### src/rtl/bb_seq_pkg.sv
// rtl/bb_seq_pkg.sv - shared types and constants for the baseball game sequencer
// Purpose: action-code constants, sequencer state enum, buffered tag layout
//          and a helper that packs a tag.
// Ports:   none (package)
package bb_seq_pkg;

   localparam logic [2:0] ACT_WALK   = 3'd0;
   localparam logic [2:0] ACT_SINGLE = 3'd1;
   localparam logic [2:0] ACT_DOUBLE = 3'd2;
   localparam logic [2:0] ACT_TRIPLE = 3'd3;
   localparam logic [2:0] ACT_HR     = 3'd4;
   localparam logic [2:0] ACT_BUNT   = 3'd5;
   localparam logic [2:0] ACT_GROUND = 3'd6;
   localparam logic [2:0] ACT_FLY    = 3'd7;

   typedef enum logic [1:0] {
      COLLECT  = 2'd0,
      PLAY     = 2'd1,
      WAIT_RES = 2'd2
   } seq_state_t;

   // Tag layout: {inning[1:0], half, code[2:0]}
   localparam int TAG_W          = 6;
   localparam int TAG_CODE_LSB   = 0;
   localparam int TAG_HALF_LSB   = 3;
   localparam int TAG_INNING_LSB = 4;

   function automatic logic [TAG_W-1:0] pack_tag(input logic [1:0] inning,
                                                 input logic       half,
                                                 input logic [2:0] code);
      return {inning, half, code};
   endfunction

endpackage

### src/rtl/bb_seq_fifo.sv
// rtl/bb_seq_fifo.sv - synchronous tag FIFO with flush for the game sequencer
// Purpose: holds one game's worth of tags between collection and replay.
// Ports:
//   clk, rst          clock, asynchronous active-high reset
//   push, push_data   write request and data (ignored when full)
//   pop, pop_data     read request; pop_data shows the head entry
//   flush             empties the FIFO (wins over push/pop)
//   full, empty       status
//   count             number of stored entries
module bb_seq_fifo
   import bb_seq_pkg::*;
#(
   parameter int DEPTH = 64,
   parameter int WIDTH = TAG_W,
   localparam int AW   = $clog2(DEPTH)
) (
   input  logic             clk,
   input  logic             rst,
   input  logic             push,
   input  logic [WIDTH-1:0] push_data,
   input  logic             pop,
   output logic [WIDTH-1:0] pop_data,
   input  logic             flush,
   output logic             full,
   output logic             empty,
   output logic [AW:0]      count
);

   logic [WIDTH-1:0] mem [DEPTH];
   // Pointers carry one extra MSB so full and empty are distinguishable
   // when the address bits match.
   logic [AW:0]      wr_ptr;
   logic [AW:0]      rd_ptr;

   assign empty    = (wr_ptr == rd_ptr);
   assign full     = (wr_ptr[AW] != rd_ptr[AW]) &&
                     (wr_ptr[AW-1:0] == rd_ptr[AW-1:0]);
   assign count    = wr_ptr - rd_ptr;
   assign pop_data = mem[rd_ptr[AW-1:0]];

   always_ff @(posedge clk or posedge rst) begin
      if (rst) begin
         wr_ptr <= '0;
         rd_ptr <= '0;
      end else if (flush) begin
         wr_ptr <= '0;
         rd_ptr <= '0;
      end else begin
         if (push && !full)
            wr_ptr <= wr_ptr + 1'b1;
         if (pop && !empty)
            rd_ptr <= rd_ptr + 1'b1;
      end
   end

   always_ff @(posedge clk) begin
      if (push && !full && !flush)
         mem[wr_ptr[AW-1:0]] <= push_data;
   end

endmodule

### src/rtl/bb_game_sequencer.sv
// rtl/bb_game_sequencer.sv - collects a game of action codes and replays it to the scorer
// Purpose: tracks outs/first base to tag each action with inning and half,
//          buffers a complete game, replays it as one gap-free burst, then
//          waits for the scorer's result.
// Ports:
//   clk, rst                          clock, asynchronous active-high reset
//   act_valid, act_ready, act_code    upstream action handshake
//   bb_in_valid, bb_inning, bb_half,
//   bb_action                         tagged game burst to the scorer
//   bb_out_valid                      scorer result strobe
//   busy                              replaying or awaiting the result
//   overflow                          one-cycle pulse when a game is discarded
//   games_done                        completed-game counter (wraps)
module bb_game_sequencer
   import bb_seq_pkg::*;
#(
   parameter int NUM_INNINGS = 3,
   parameter int DEPTH       = 64
) (
   input  logic       clk,
   input  logic       rst,
   input  logic       act_valid,
   output logic       act_ready,
   input  logic [2:0] act_code,
   output logic       bb_in_valid,
   output logic [1:0] bb_inning,
   output logic       bb_half,
   output logic [2:0] bb_action,
   input  logic       bb_out_valid,
   output logic       busy,
   output logic       overflow,
   output logic [7:0] games_done
);

   localparam int AW = $clog2(DEPTH);
   localparam logic [1:0] LAST_INNING = 2'(NUM_INNINGS);

   seq_state_t state;
   logic [1:0] inning;
   logic       half;
   logic [1:0] outs;
   logic       base1;

   logic             accept;
   logic             fifo_push;
   logic             fifo_pop;
   logic             fifo_flush;
   logic             fifo_full;
   logic             fifo_empty;
   logic [AW:0]      fifo_count;
   logic [TAG_W-1:0] fifo_pop_data;
   logic             last_pop;

   logic [1:0] outs_nx;
   logic       base1_nx;
   logic       half_end;
   logic       game_end;

   assign act_ready  = (state == COLLECT) && !rst;
   assign busy       = (state == PLAY) || (state == WAIT_RES);
   assign accept     = act_valid && act_ready;
   assign fifo_push  = accept && !fifo_full;
   assign fifo_flush = accept && fifo_full;
   assign fifo_pop   = (state == PLAY) && !fifo_empty;
   assign last_pop   = fifo_pop && (fifo_count == (AW+1)'(1));

   bb_seq_fifo #(
      .DEPTH (DEPTH),
      .WIDTH (TAG_W)
   ) u_fifo (
      .clk       (clk),
      .rst       (rst),
      .push      (fifo_push),
      .push_data (pack_tag(inning, half, act_code)),
      .pop       (fifo_pop),
      .pop_data  (fifo_pop_data),
      .flush     (fifo_flush),
      .full      (fifo_full),
      .empty     (fifo_empty),
      .count     (fifo_count)
   );

   // Outs / first-base update for the action being accepted.
   always_comb begin
      outs_nx  = outs;
      base1_nx = base1;
      half_end = 1'b0;
      case (act_code)
         ACT_WALK, ACT_SINGLE: base1_nx = 1'b1;
         ACT_DOUBLE, ACT_TRIPLE, ACT_HR: base1_nx = 1'b0;
         ACT_BUNT: begin
            outs_nx  = outs + 2'd1;
            base1_nx = 1'b0;
         end
         ACT_GROUND: begin
            if (base1 && outs != 2'd0) begin
               half_end = 1'b1;               // double play retires the side
            end else if (base1) begin
               outs_nx  = 2'd2;
               base1_nx = 1'b0;
            end else begin
               outs_nx  = outs + 2'd1;
            end
         end
         default: begin                       // ACT_FLY
            outs_nx  = outs + 2'd1;
            base1_nx = (outs < 2'd2) ? base1 : 1'b0;
         end
      endcase
      if (outs_nx == 2'd3)
         half_end = 1'b1;
   end

   assign game_end = half_end && half && (inning == LAST_INNING);

   always_ff @(posedge clk or posedge rst) begin
      if (rst) begin
         state       <= COLLECT;
         inning      <= 2'd1;
         half        <= 1'b0;
         outs        <= 2'd0;
         base1       <= 1'b0;
         overflow    <= 1'b0;
         games_done  <= 8'd0;
         bb_in_valid <= 1'b0;
         bb_inning   <= 2'd0;
         bb_half     <= 1'b0;
         bb_action   <= 3'd0;
      end else begin
         overflow    <= 1'b0;
         bb_in_valid <= 1'b0;
         bb_inning   <= 2'd0;
         bb_half     <= 1'b0;
         bb_action   <= 3'd0;
         case (state)
            COLLECT: begin
               if (accept && fifo_full) begin
                  // Game too long to buffer: drop it and start over.
                  overflow <= 1'b1;
                  inning   <= 2'd1;
                  half     <= 1'b0;
                  outs     <= 2'd0;
                  base1    <= 1'b0;
               end else if (accept && half_end) begin
                  outs  <= 2'd0;
                  base1 <= 1'b0;
                  if (game_end) begin
                     inning <= 2'd1;
                     half   <= 1'b0;
                     state  <= PLAY;
                  end else if (half) begin
                     inning <= inning + 2'd1;
                     half   <= 1'b0;
                  end else begin
                     half   <= 1'b1;
                  end
               end else if (accept) begin
                  outs  <= outs_nx;
                  base1 <= base1_nx;
               end
            end
            PLAY: begin
               if (fifo_pop) begin
                  bb_in_valid <= 1'b1;
                  bb_inning   <= fifo_pop_data[TAG_INNING_LSB +: 2];
                  bb_half     <= fifo_pop_data[TAG_HALF_LSB];
                  bb_action   <= fifo_pop_data[TAG_CODE_LSB +: 3];
               end
               if (last_pop || fifo_empty)
                  state <= WAIT_RES;
            end
            WAIT_RES: begin
               if (bb_out_valid) begin
                  games_done <= games_done + 8'd1;
                  state      <= COLLECT;
               end
            end
            default: state <= COLLECT;
         endcase
      end
   end

endmodule

### config.mk
export PLATFORM = ihp-sg13g2
export DESIGN_NAME = bb_game_sequencer
export DESIGN_NICKNAME = d
export VERILOG_FILES = /design/src/rtl/bb_seq_pkg.sv /design/src/rtl/bb_seq_fifo.sv /design/src/rtl/bb_game_sequencer.sv
export SDC_FILE = /design/constraint.sdc
export NUM_CORES = 1
export LEC_CHECK = 0
export ABC_CLOCK_PERIOD_IN_PS = 2200
export BUFFER_PORTS_ARGS = -buffer_cell sg13g2_buf_2
export CAP_MARGIN = 20
export CORE_MARGIN = 22
export CORE_UTILIZATION = 30
export DETAILED_ROUTE_END_ITERATION = 10
export GPL_TIMING_DRIVEN = 1
export HOLD_SLACK_MARGIN = 0.05
export PLACE_DENSITY_LB_ADDON = 0.2
export SYNTH_ARGS = -nofsm -noshare
export SYNTH_HDL_FRONTEND = slang
export SYNTH_HIERARCHICAL = 1
export SYNTH_SLANG_ARGS = --single-unit
### constraint.sdc
create_clock -name clk -period 2.2 [get_ports clk]
set_input_delay 0.11 -clock clk [delete_from_list [all_inputs] [get_ports clk]]
set_output_delay 0.11 -clock clk [all_outputs]
set_load 0.01 [all_outputs]
==> results of run 1 <==
## metrics by stage
stage,cell area [sq um],instances,utilization,power (W)
detailed placement,40030,1883,0.3227,0.01777
finish,43250,1966,0.3487,0.02429
floorplan,40150,1830,-,0.01652
global placement,40030,1883,0.3227,0.01776
global route,43250,1966,0.3487,0.02512
CTS,43020,1951,0.3469,0.02441
## worst max-delay path, cell delays in order, from the launching register on
cell and delay, ns:
dfrbpq_1 0.22, xor2_1 0.16, or4_2 0.15, nor3_2 0.04, or2_2 0.16, inv_1 0.06
inv_1 0.10, nor3_2 0.20, buf_1 0.16, buf_2 0.12, nand3_1 0.34, mux2_1 0.22
## worst min path at each step
stage	startpoint	to	depth (start not counted)
global placement	games_done[7]	games_done[7]	1
floorplan	bb_out_valid	state[1]	1
finish	act_valid	base1	4
detailed placement	games_done[7]	games_done[7]	1
CTS	act_valid	half	4
global route	act_valid	base1	4
## cells in the final DEF, fill, tap and decap left out, types with 5 or more instances in the layout
cell type	netlist	routed
mux2_1	397	397
nand4_1	6	6
xor2_1	13	13
tiehi	1	384
buf_16	2	65
nor3_1	27	27
buf_2	63	79
buf_4	37	16
a221oi_1	9	9
a21oi_1	14	14
mux4_1	112	112
buf_1	70	156
nor2_1	32	32
xnor2_1	20	20
and3_1	12	11
nor2b_1	10	10
dfrbpq_1	422	422
nor3_2	5	5
and2_1	15	15
nand2b_1	9	9
nand3_1	53	53
inv_1	16	16
nand2_1	37	37
o21ai_1	28	28
## what timing repair did
action | in CTS | in global routing
hold buffers | 2 | 0
gates resized for setup | 3 | 9
setup buffers | 0 | 15
pin swaps | 0 | 5
endpoints found under the hold margin | 5 | 0
endpoints found under the setup margin | 3 | 180
gates cloned | 0 | 0
## state kept, by name, indices dropped and copies added, names as in the netlist
name and flops:
base1 1, bb_action 3, bb_half 1, bb_in_valid 1, bb_inning 2, games_done 8
half 1, inning 2, outs 2, overflow 1, state 2, u_fifo/mem 384
u_fifo/rd_ptr 7, u_fifo/wr_ptr 7
## metal layers
metal	track usage	routed length [um]	up-vias	share of wire
Metal4	0.0001590	711	0	0.0096
Metal2	0.1401	37750	5603	0.51
Metal5	0	0	-	0
Metal3	0.1068	35760	104	0.48
Metal1	-	-	6343	-
## cells in the mapped netlist, drive strengths merged, types with 2 or more instances
cell type  instances
a221oi             9
nand4              6
nor2b             10
a21o               3
buf              183
or2                2
a21oi             14
xor2              13
and3              12
nor2              32
inv               16
nand3b             4
nand2             38
dfrbpq           422
and2              15
o21ai             28
and4               2
mux4             112
nand2b             9
xnor2             20
mux2             397
a22oi              2
nor4               3
or4                5
nand3             53
or3                4
nor3              32
## cells by family (layout without fill, tap and decap cells)
| family | Yosys count | count (layout) | synth area share |
|---|---|---|---|
| other | 1 | 384 | 0.0001942 |
| flip-flops | 422 | 422 | 0.5532 |
| buffers and inverters | 199 | 335 | 0.05496 |
| AND/OR/NAND/NOR | 227 | 227 | 0.05656 |
| XOR/XNOR | 33 | 33 | 0.01282 |
| AO/OA/AOI/OAI | 56 | 56 | 0.01529 |
| multiplexers | 509 | 509 | 0.3070 |
## power by group
part           switching [W]  internal, W
Combinational        0.00241      0.00294
Sequential          0.000420       0.0119
Clock                0.00232      0.00429
## final cells by class
| type | instances | area, sq um |
|---|---|---|
| Inverter | 16 | 87.09 |
| Sequential cell | 422 | 20670 |
| Fill cell | 7635 | 80770 |
| Multi-Input combinational cell | 825 | 14630 |
| Tie cell | 384 | 2787 |
| Clock inverter | 1 | 7.258 |
| Clock buffer | 65 | 2948 |
| Timing Repair Buffer | 253 | 2114 |
==> metrics.md, run 1 <==
| Metric | Value |
|---|---|
| Outcome | `finished clean` |
| Layout Nets | `about 2000` |
| H-tree depth | `3` |
| Max Buffers Root-to-Sink | `3` |
| Tcrit/Tclk final | `0.9295` |
| Vias in the first global route | `roughly 13000` |
| Tap cell count | `0` |
| WP data required | `roughly 2.4 ns` |
| Die width | `roughly 400 um` |
| Sequential area share after synthesis | `0.5532` |
| WS Path Type | `reg -> reg` |
| Max-fanout violation count | `0` |
| Top-area cell type share of the netlist area | `0.5532` |
| First-pass GRT wire length | `108600 um` |
| Largest net degree at the start of global routing | `9` |
| Setup crit start | `u_fifo/wr_ptr[5]` |
| Initial Util | `0.3013` |
| Avg Cell Area, Syn | `about 26 sq um` |
| Peak VDD IR | `0.009461 V` |
| Setup crit start kind | `register` |
| I/O pins | `25` |
| FP Rows | `93` |
| Reg-to-reg slack, setup | `around 0.16 ns` |
| DR iter-0 viols | `just over 500` |
| Cell variety after synth | `37` |
| Via count | `around 12000` |
| Post-Synthesis Cells | `approximately 1400` |
| Slew @ Worst Pin | `0.5137 ns` |
| Total wire length | `approximately 74000 um` |
| Final worst setup slack | `roughly 0.16 ns` |
| Total gr overflow | `0` |
| Clock tree sinks | `roughly 420` |
| Setup_tns | `0 ns` |
| Leakage power | `approximately 5300 nW` |
| Pwr per Cell Area | `561.6 mW/mm^2` |
| Place WS | `-0.07992 ns` |
| Post-DP HPWL | `~55000 um` |
| Reg2reg start | `u_fifo/wr_ptr[5]` |
| CTS tree | `built` |
| Layout cell share with drive strength beyond 1 | `0.08698` |
| Worst setup endpoint | `u_fifo/mem[11][1]` |
| Max Slew Vio Count | `0` |
| Clock skew | `between 0.01 and 0.015 ns` |
| Slew HR | `0.7951` |
| Flops & latches, synth | `about 420` |
| Gr usage total | `0.06103` |
| Clock latency on the worst-skew pair | `approximately 0.30 ns` |
| RSZ-0062 raised after global routing | `no` |
| Reg clk slew, reported paths | `0.03 ns` |
| Vias per cell | `between 6 and 7` |
| Port Buffer Count | `24` |
| Area contributors post-synth | `dfrbpq_1 (55%), mux2_1 (19%), mux4_1 (11%)` |
| Antenna viol nets, final | `0` |
| Core Area | `around 0.12 sq mm` |
| Yosys top cell by area | `dfrbpq_1` |
| Main flop type after synthesis | `dfrbpq_1` |
| Die ar. | `0.1576 sq mm` |
| Placer Congestion | `approximately 0.48` |
| Synth Warn # | `4` |
| R2R depth | `11` |
| Final setup fails | `0` |
| Worst hold path type | `in -> reg` |
| DIE HEIGHT | `approximately 400 um` |
| Routed len/inst | `37.75 um` |
| CTS root buf | `buf_16` |
| Maxcap violations | `0` |
| Crit path max fanout | `6` |
| Total CTS buffers | `62` |
| Synthesized cell area | `~0.037 sq mm` |
| Diode count | `0` |
| Final Hold Viols | `0` |
| RR Endpoint | `u_fifo/mem[11][1]` |
| CP Capture Type | `register` |
| Area delta synth->final | `15.74%` |
| Drt pass-1 iters | `5` |
| Arr. time, crit path | `2.22 ns` |
| Tmin final | `slightly above 2 ns` |
| Fmax | `489.0 MHz` |
| DRC viols | `0` |
| Antenna violations before repair | `0` |
| Minimum hold slack | `roughly 0.11 ns` |
(Power assumes the default switching activity.)
==> inputs of run 2 (changes only) <==
--- a/config.mk
+++ b/config.mk
@@ -10,6 +10,7 @@
 export CAP_MARGIN = 20
 export CORE_MARGIN = 22
 export CORE_UTILIZATION = 30
+export CTS_BUF_LIST = sg13g2_buf_4 sg13g2_buf_8
 export DETAILED_ROUTE_END_ITERATION = 10
 export GPL_TIMING_DRIVEN = 1
 export HOLD_SLACK_MARGIN = 0.05
==> metrics.md, run 2 (synthesized netlist as in run 1, its figures left out) <==
| Metric | Value |
|---|---|
| Outcome | `finished clean` |
| DIE HEIGHT | `396.9 um` |
| Total CTS buffers | `a little over 60` |
| Antenna violations before repair | `0` |
| Setup crit start kind | `register` |
| Critical path, cell by cell | `buf_1, buf_1, buf_1, mux4_1, mux4_1, o21ai_1, a221oi_1, and2_1` |
| Fmax | `483.5 MHz` |
| WS Path Type | `reg -> reg` |
| Drt pass-1 iters | `4` |
| Placer Congestion | `0.4750` |
| Core Area | `around 0.12 sq mm` |
| DR iter-0 viols | `a little over 500` |
| Max Slew Vio Count | `0` |
| Total wire length | `roughly 74000 um` |
| Peak VDD IR | `~0.0094 V` |
| Layout cell share with drive strength beyond 1 | `0.08643` |
| Max Buffers Root-to-Sink | `3` |
| Total gr overflow | `0` |
| Metal3 Use GR | `0.1062` |
| Die width | `roughly 400 um` |
| Vias per cell | `about 6` |
| Reg-to-reg slack, setup | `0.13 ns` |
| Final cell count without fillers | `just under 2000` |
| Port Buffer Count | `24` |
| Diode count | `0` |
| Tcrit/Tclk final | `0.9402` |
| Max incr delay on CP | `approximately 0.30 ns` |
| Metal4 usage | `0.0006360` |
| Max-fanout violation count | `0` |
| Leading cell type in the layout, fill and taps excluded | `dfrbpq_1` |
| DRC viols | `0` |
| WP data required | `between 2 and 2.5 ns` |
| I/O pins | `25` |
| CTS root buf | `buf_8` |
| Tap cell count | `0` |
| Crit path top cell by count | `buf_1` |
| Worst hold path type | `in -> async` |
| Clock skew | `roughly 0.016 ns` |
| Arr. time, crit path | `2.28 ns` |
| Minimum hold slack | `around 0.10 ns` |
| Clock latency on the worst-skew pair | `0.34 ns` |
| RSZ-0062 raised after global routing | `no` |
| First-pass GRT wire length | `approximately 110000 um` |
| Die ar. | `around 0.16 sq mm` |
| Leakage power | `about 5300 nW` |
| Vias in the first global route | `~13000` |
| Maxcap violations | `0` |
| Busiest grt layer | `Metal2` |
| Post-layout util | `0.3374` |
| CTS tree | `built` |
| Gr usage total | `0.06091` |
| Antenna viol nets, final | `0` |
| Metal2 usage | `0.1399` |
| Slew @ Worst Pin | `0.5192 ns` |
| Commonest non-fill, non-tap cells in the layout | `dfrbpq_1 (422), mux2_1 (397), tiehi (384)` |
| FP Rows | `93` |
| H-tree depth | `3` |
| Largest net degree at the start of global routing | `9` |
| Reg clk slew, reported paths | `approximately 0.04 ns` |
| Pwr per Cell Area | `about 520 mW/mm^2` |
| Final setup fails | `0` |
| Initial Util | `0.3013` |
| Delay-heaviest family, CP | `buffers and inverters` |
| Final Hold Viols | `0` |
| Clock tree sinks | `approximately 420` |
| Crit path max fanout | `7` |
| WP buf/inv | `3` |
| Slew HR | `0.7930` |
| CP Capture Type | `register` |
| Cells after DPL | `between 1500 and 2000` |
| Routed len/inst | `roughly 38 um` |
| Layout Nets | `~2000` |
| Crit-path slowest cell | `buf_1` |
| Area delta synth->final | `11.99%` |
| Post-DP HPWL | `55160 um` |
| Number of flip-flops in the largest register | `around 380` |
| Via count | `12097` |
| Tmin final | `~2.1 ns` |
-- run 2: final timing paths --
path | startpoint | endpoint | cells after the start
max in group asynchronous | rst | bb_half | 4
min in group clk | rst | base1 | 5
max reg2reg | u_fifo/rd_ptr[1] | bb_action[2] | 8
min reg2reg | games_done[7] | games_done[7] | 1
min | rst | inning[1] | 2
max | u_fifo/rd_ptr[1] | bb_action[2] | 8
-- run 2: final cells by class --
cell class                 instances  area [sq um]
sequential                       422         20670
tie                              384          2787
clock buffer                      65          1533
timing repair buffer             254          2128
fill                            7749         82170
multi-input combinational        825         14630
inverter                          16         87.09
clock inverter                     1         7.258
-- run 2: layer usage --
layer	part of all wire	wire (um)
Metal5	0	0
Metal4	0.014	1025
Metal3	0.48	35740
Metal2	0.50	37390
-- run 2: report_power, final --
part / internal [W] / switching [W] / total, W
clock network: 0.00218 / 0.00194 / 0.00412
logic: 0.00294 / 0.00241 / 0.00535
registers: 0.0119 / 0.000421 / 0.0123
-- run 2: what timing repair did --
action	4_1_cts	5_1_grt
setup endpoints to repair	3	187
setup buffers	0	15
endpoints found under the hold margin	7	0
hold buffers	3	0
pin swaps	0	5
gates resized for setup	2	9
-- run 2: through the flow --
step	worst slack [ns]	total power, W	area, sq um	setup TNS, ns
after CTS	0.006400	0.02190	41620	0
after global routing	0.007206	0.02259	41850	0
after floorplan	0.3629	0.01652	40150	0
after global placement	-0.1028	0.01776	40030	-0.1930
after detailed placement	-0.07992	0.01777	40030	-0.1386
final	0.1317	0.02176	41850	0
==> inputs of run 3 (changes only) <==
--- a/config.mk
+++ b/config.mk
@@ -5,7 +5,7 @@
 export SDC_FILE = /design/constraint.sdc
 export NUM_CORES = 1
 export LEC_CHECK = 0
-export ABC_CLOCK_PERIOD_IN_PS = 2200
+export ABC_CLOCK_PERIOD_IN_PS = 2000
 export BUFFER_PORTS_ARGS = -buffer_cell sg13g2_buf_2
 export CAP_MARGIN = 20
 export CORE_MARGIN = 22
==> constraint.sdc (replaced) <==
create_clock -name clk -period 2 [get_ports clk]
set_input_delay 0.1 -clock clk [delete_from_list [all_inputs] [get_ports clk]]
set_output_delay 0.1 -clock clk [all_outputs]
set_load 0.01 [all_outputs]
==> metrics.md, run 3 (synthesized netlist as in run 1, its figures left out) <==
| Metric | Value |
|---|---|
| Outcome | `finished clean` |
| CTS tree | `built` |
| Placer Congestion | `0.4869` |
| Multi-input logic area | `roughly 0.015 sq mm` |
| Tap cell count | `0` |
| Arr. time, crit path | `2.16 ns` |
| Max Buffers Root-to-Sink | `3` |
| Layout Nets | `1997` |
| Total CTS buffers | `62` |
| Hold path start | `act_code[0]` |
| Crit path max fanout | `7` |
| Vias per cell | `roughly 6` |
| Worst hold path type | `in -> reg` |
| RSZ-0062 raised after global routing | `yes` |
| Die ar. | `around 0.16 sq mm` |
| Pwr per Cell Area | `~570 mW/mm^2` |
| Via count | `12071` |
| WP data required | `approximately 2.2 ns` |
| Fill cells | `7671` |
| Hold Path Sink | `u_fifo/mem[55][0]` |
| Leading cell type in the layout, fill and taps excluded | `dfrbpq_1` |
| Final Hold Viols | `0` |
| First-pass GRT wire length | `about 110000 um` |
| Drt pass-1 iters | `4` |
| Seq. cell area | `a little over 0.02 sq mm` |
| Tmin final | `1.931 ns` |
| Clock latency on the worst-skew pair | `0.34 ns` |
| Fmax | `about 520 MHz` |
| Max Slew Vio Count | `0` |
| Leakage power | `~5300 nW` |
| DR iter-0 viols | `between 400 and 500` |
| DIE HEIGHT | `about 400 um` |
| Initial Util | `0.3013` |
| Delay-heaviest family, CP | `buffers and inverters` |
| Number of flip-flops in the largest register | `approximately 380` |
| FP Rows | `between 90 and 100` |
| Dpl cell area | `0.04074 sq mm` |
| Finished Cell Area | `0.04246 sq mm` |
| Critical path, cell by cell | `buf_2, buf_1, buf_1, mux4_1, mux2_1, nand2_1, o21ai_1, mux4_1, and2_1` |
| Max incr delay on CP | `roughly 0.31 ns` |
| WP buf/inv | `3` |
| RR Endpoint | `bb_inning[0]` |
| DRC viols | `0` |
| Crit-path slowest cell | `buf_1` |
| Maxcap violations | `0` |
| Tcrit/Tclk final | `0.9653` |
| R2R depth | `9` |
| Final worst setup slack | `a little under 0.07 ns` |
| Peak VDD IR | `between 0.015 and 0.02 V` |
| Layout cell share with drive strength beyond 1 | `0.09789` |
| Gr usage total | `0.06093` |
| Area delta synth->final | `13.63%` |
| Place WS | `-0.01764 ns` |
| Vias in the first global route | `13489` |
| Cells after DPL | `1915` |
| Antenna viol nets, final | `0` |
| Setup crit start kind | `register` |
| Die width | `just under 400 um` |
| Final cell count without fillers | `roughly 2000` |
| I/O pins | `25` |
| DRT Metal2 WL | `around 37000 um` |
| Commonest non-fill, non-tap cells in the layout | `dfrbpq_1 (421), mux2_1 (397), tiehi (384)` |
| Metal3 wire length | `around 36000 um` |
| Largest net degree at the start of global routing | `9` |
| H-tree depth | `3` |
| Reg2reg start | `u_fifo/rd_ptr[0]` |
| WS Path Type | `reg -> reg` |
| Max-fanout violation count | `0` |
| Clock skew | `roughly 0.018 ns` |
| Slew HR | `0.8301` |
| Antenna violations before repair | `0` |
| Metal4 wire length | `between 1000 and 1500 um` |
| Total wire length | `~74000 um` |
| Setup_tns | `0 ns` |
| Clock tree sinks | `~420` |
| Reg clk slew, reported paths | `about 0.04 ns` |
| Reg-to-reg slack, setup | `roughly 0.069 ns` |
| Total gr overflow | `0` |
| Slew @ Worst Pin | `between 0.4 and 0.5 ns` |
| Routed len/inst | `37.19 um` |
| Diode count | `0` |
| CTS root buf | `buf_8` |
| Final setup fails | `0` |
| Hold depth | `3` |
| Post-DP HPWL | `55730 um` |
| Final Power | `~0.024 W` |
| Core Area | `around 0.12 sq mm` |
| CP Capture Type | `register` |
| Port Buffer Count | `24` |
## run 3: area by class of cell
cell class                      instances  share of cell area
Sequential cell                       422              0.4869
Multi-Input combinational cell        825              0.3451
Tie cell                              384             0.06563
Timing Repair Buffer                  279             0.06401
Clock buffer                           65             0.03611
Inverter                               16            0.002094
Clock inverter                          1           0.0001709
## run 3: report_power, final
group / internal, W / total [W] / switching [W]
logic: 0.00335 / 0.00601 / 0.00266
registers: 0.0131 / 0.0135 / 0.000461
clock network: 0.00239 / 0.00454 / 0.00214
## run 3: what timing repair did
| item | CTS | global route |
|---|---|---|
| gates resized for setup | 3 | 11 |
| hold buffers | 5 | 0 |
| pin swaps | 0 | 7 |
| endpoints found under the hold margin | 14 | 0 |
| setup buffers | 0 | 6 |
| endpoints found under the setup margin | 5 | 135 |
## run 3: worst max-delay path by stage
stage                           startpoint                end  slack [ns]  cells after the start
after detailed placement  u_fifo/rd_ptr[1]            bb_half       -0.02                      8
after global routing      u_fifo/rd_ptr[0]            bb_half       -0.06                     10
final                     u_fifo/rd_ptr[0]       bb_inning[0]        0.07                      9
after CTS                 u_fifo/rd_ptr[0]           state[1]       0.009                     12
after global placement    u_fifo/rd_ptr[2]           state[1]       -0.04                     12
after floorplan           u_fifo/rd_ptr[2]  u_fifo/mem[11][0]        0.16                     14
## run 3: routing by layer
metal | GRT usage | part of all wire | up-vias
Metal1 | - | - | 6382
Metal3 | 0.1066 | 0.48 | 127
Metal4 | 0.0009276 | 0.016 | 4
Metal5 | 0 | 0.0015 | -
Metal2 | 0.1391 | 0.50 | 5558
## run 3: worst reg2reg max path, stage by stage (launching register included)
cell      delay (ns)
dfrbpq_1        0.20
buf_2           0.14
buf_1           0.24
buf_1           0.31
mux4_1          0.31
mux2_1          0.15
nand2_1         0.06
o21ai_1         0.11
mux4_1          0.22
and2_1          0.07
## run 3: metrics by stage
stage,utilization,hold WS [ns]
4_1_cts,0.3416,0.1332
3_5_place_dp,0.3284,0.2796
6_report,0.3424,0.1711
2_1_floorplan,-,0.1816
5_1_grt,0.3424,0.1440
3_3_place_gp,0.3284,0.2712
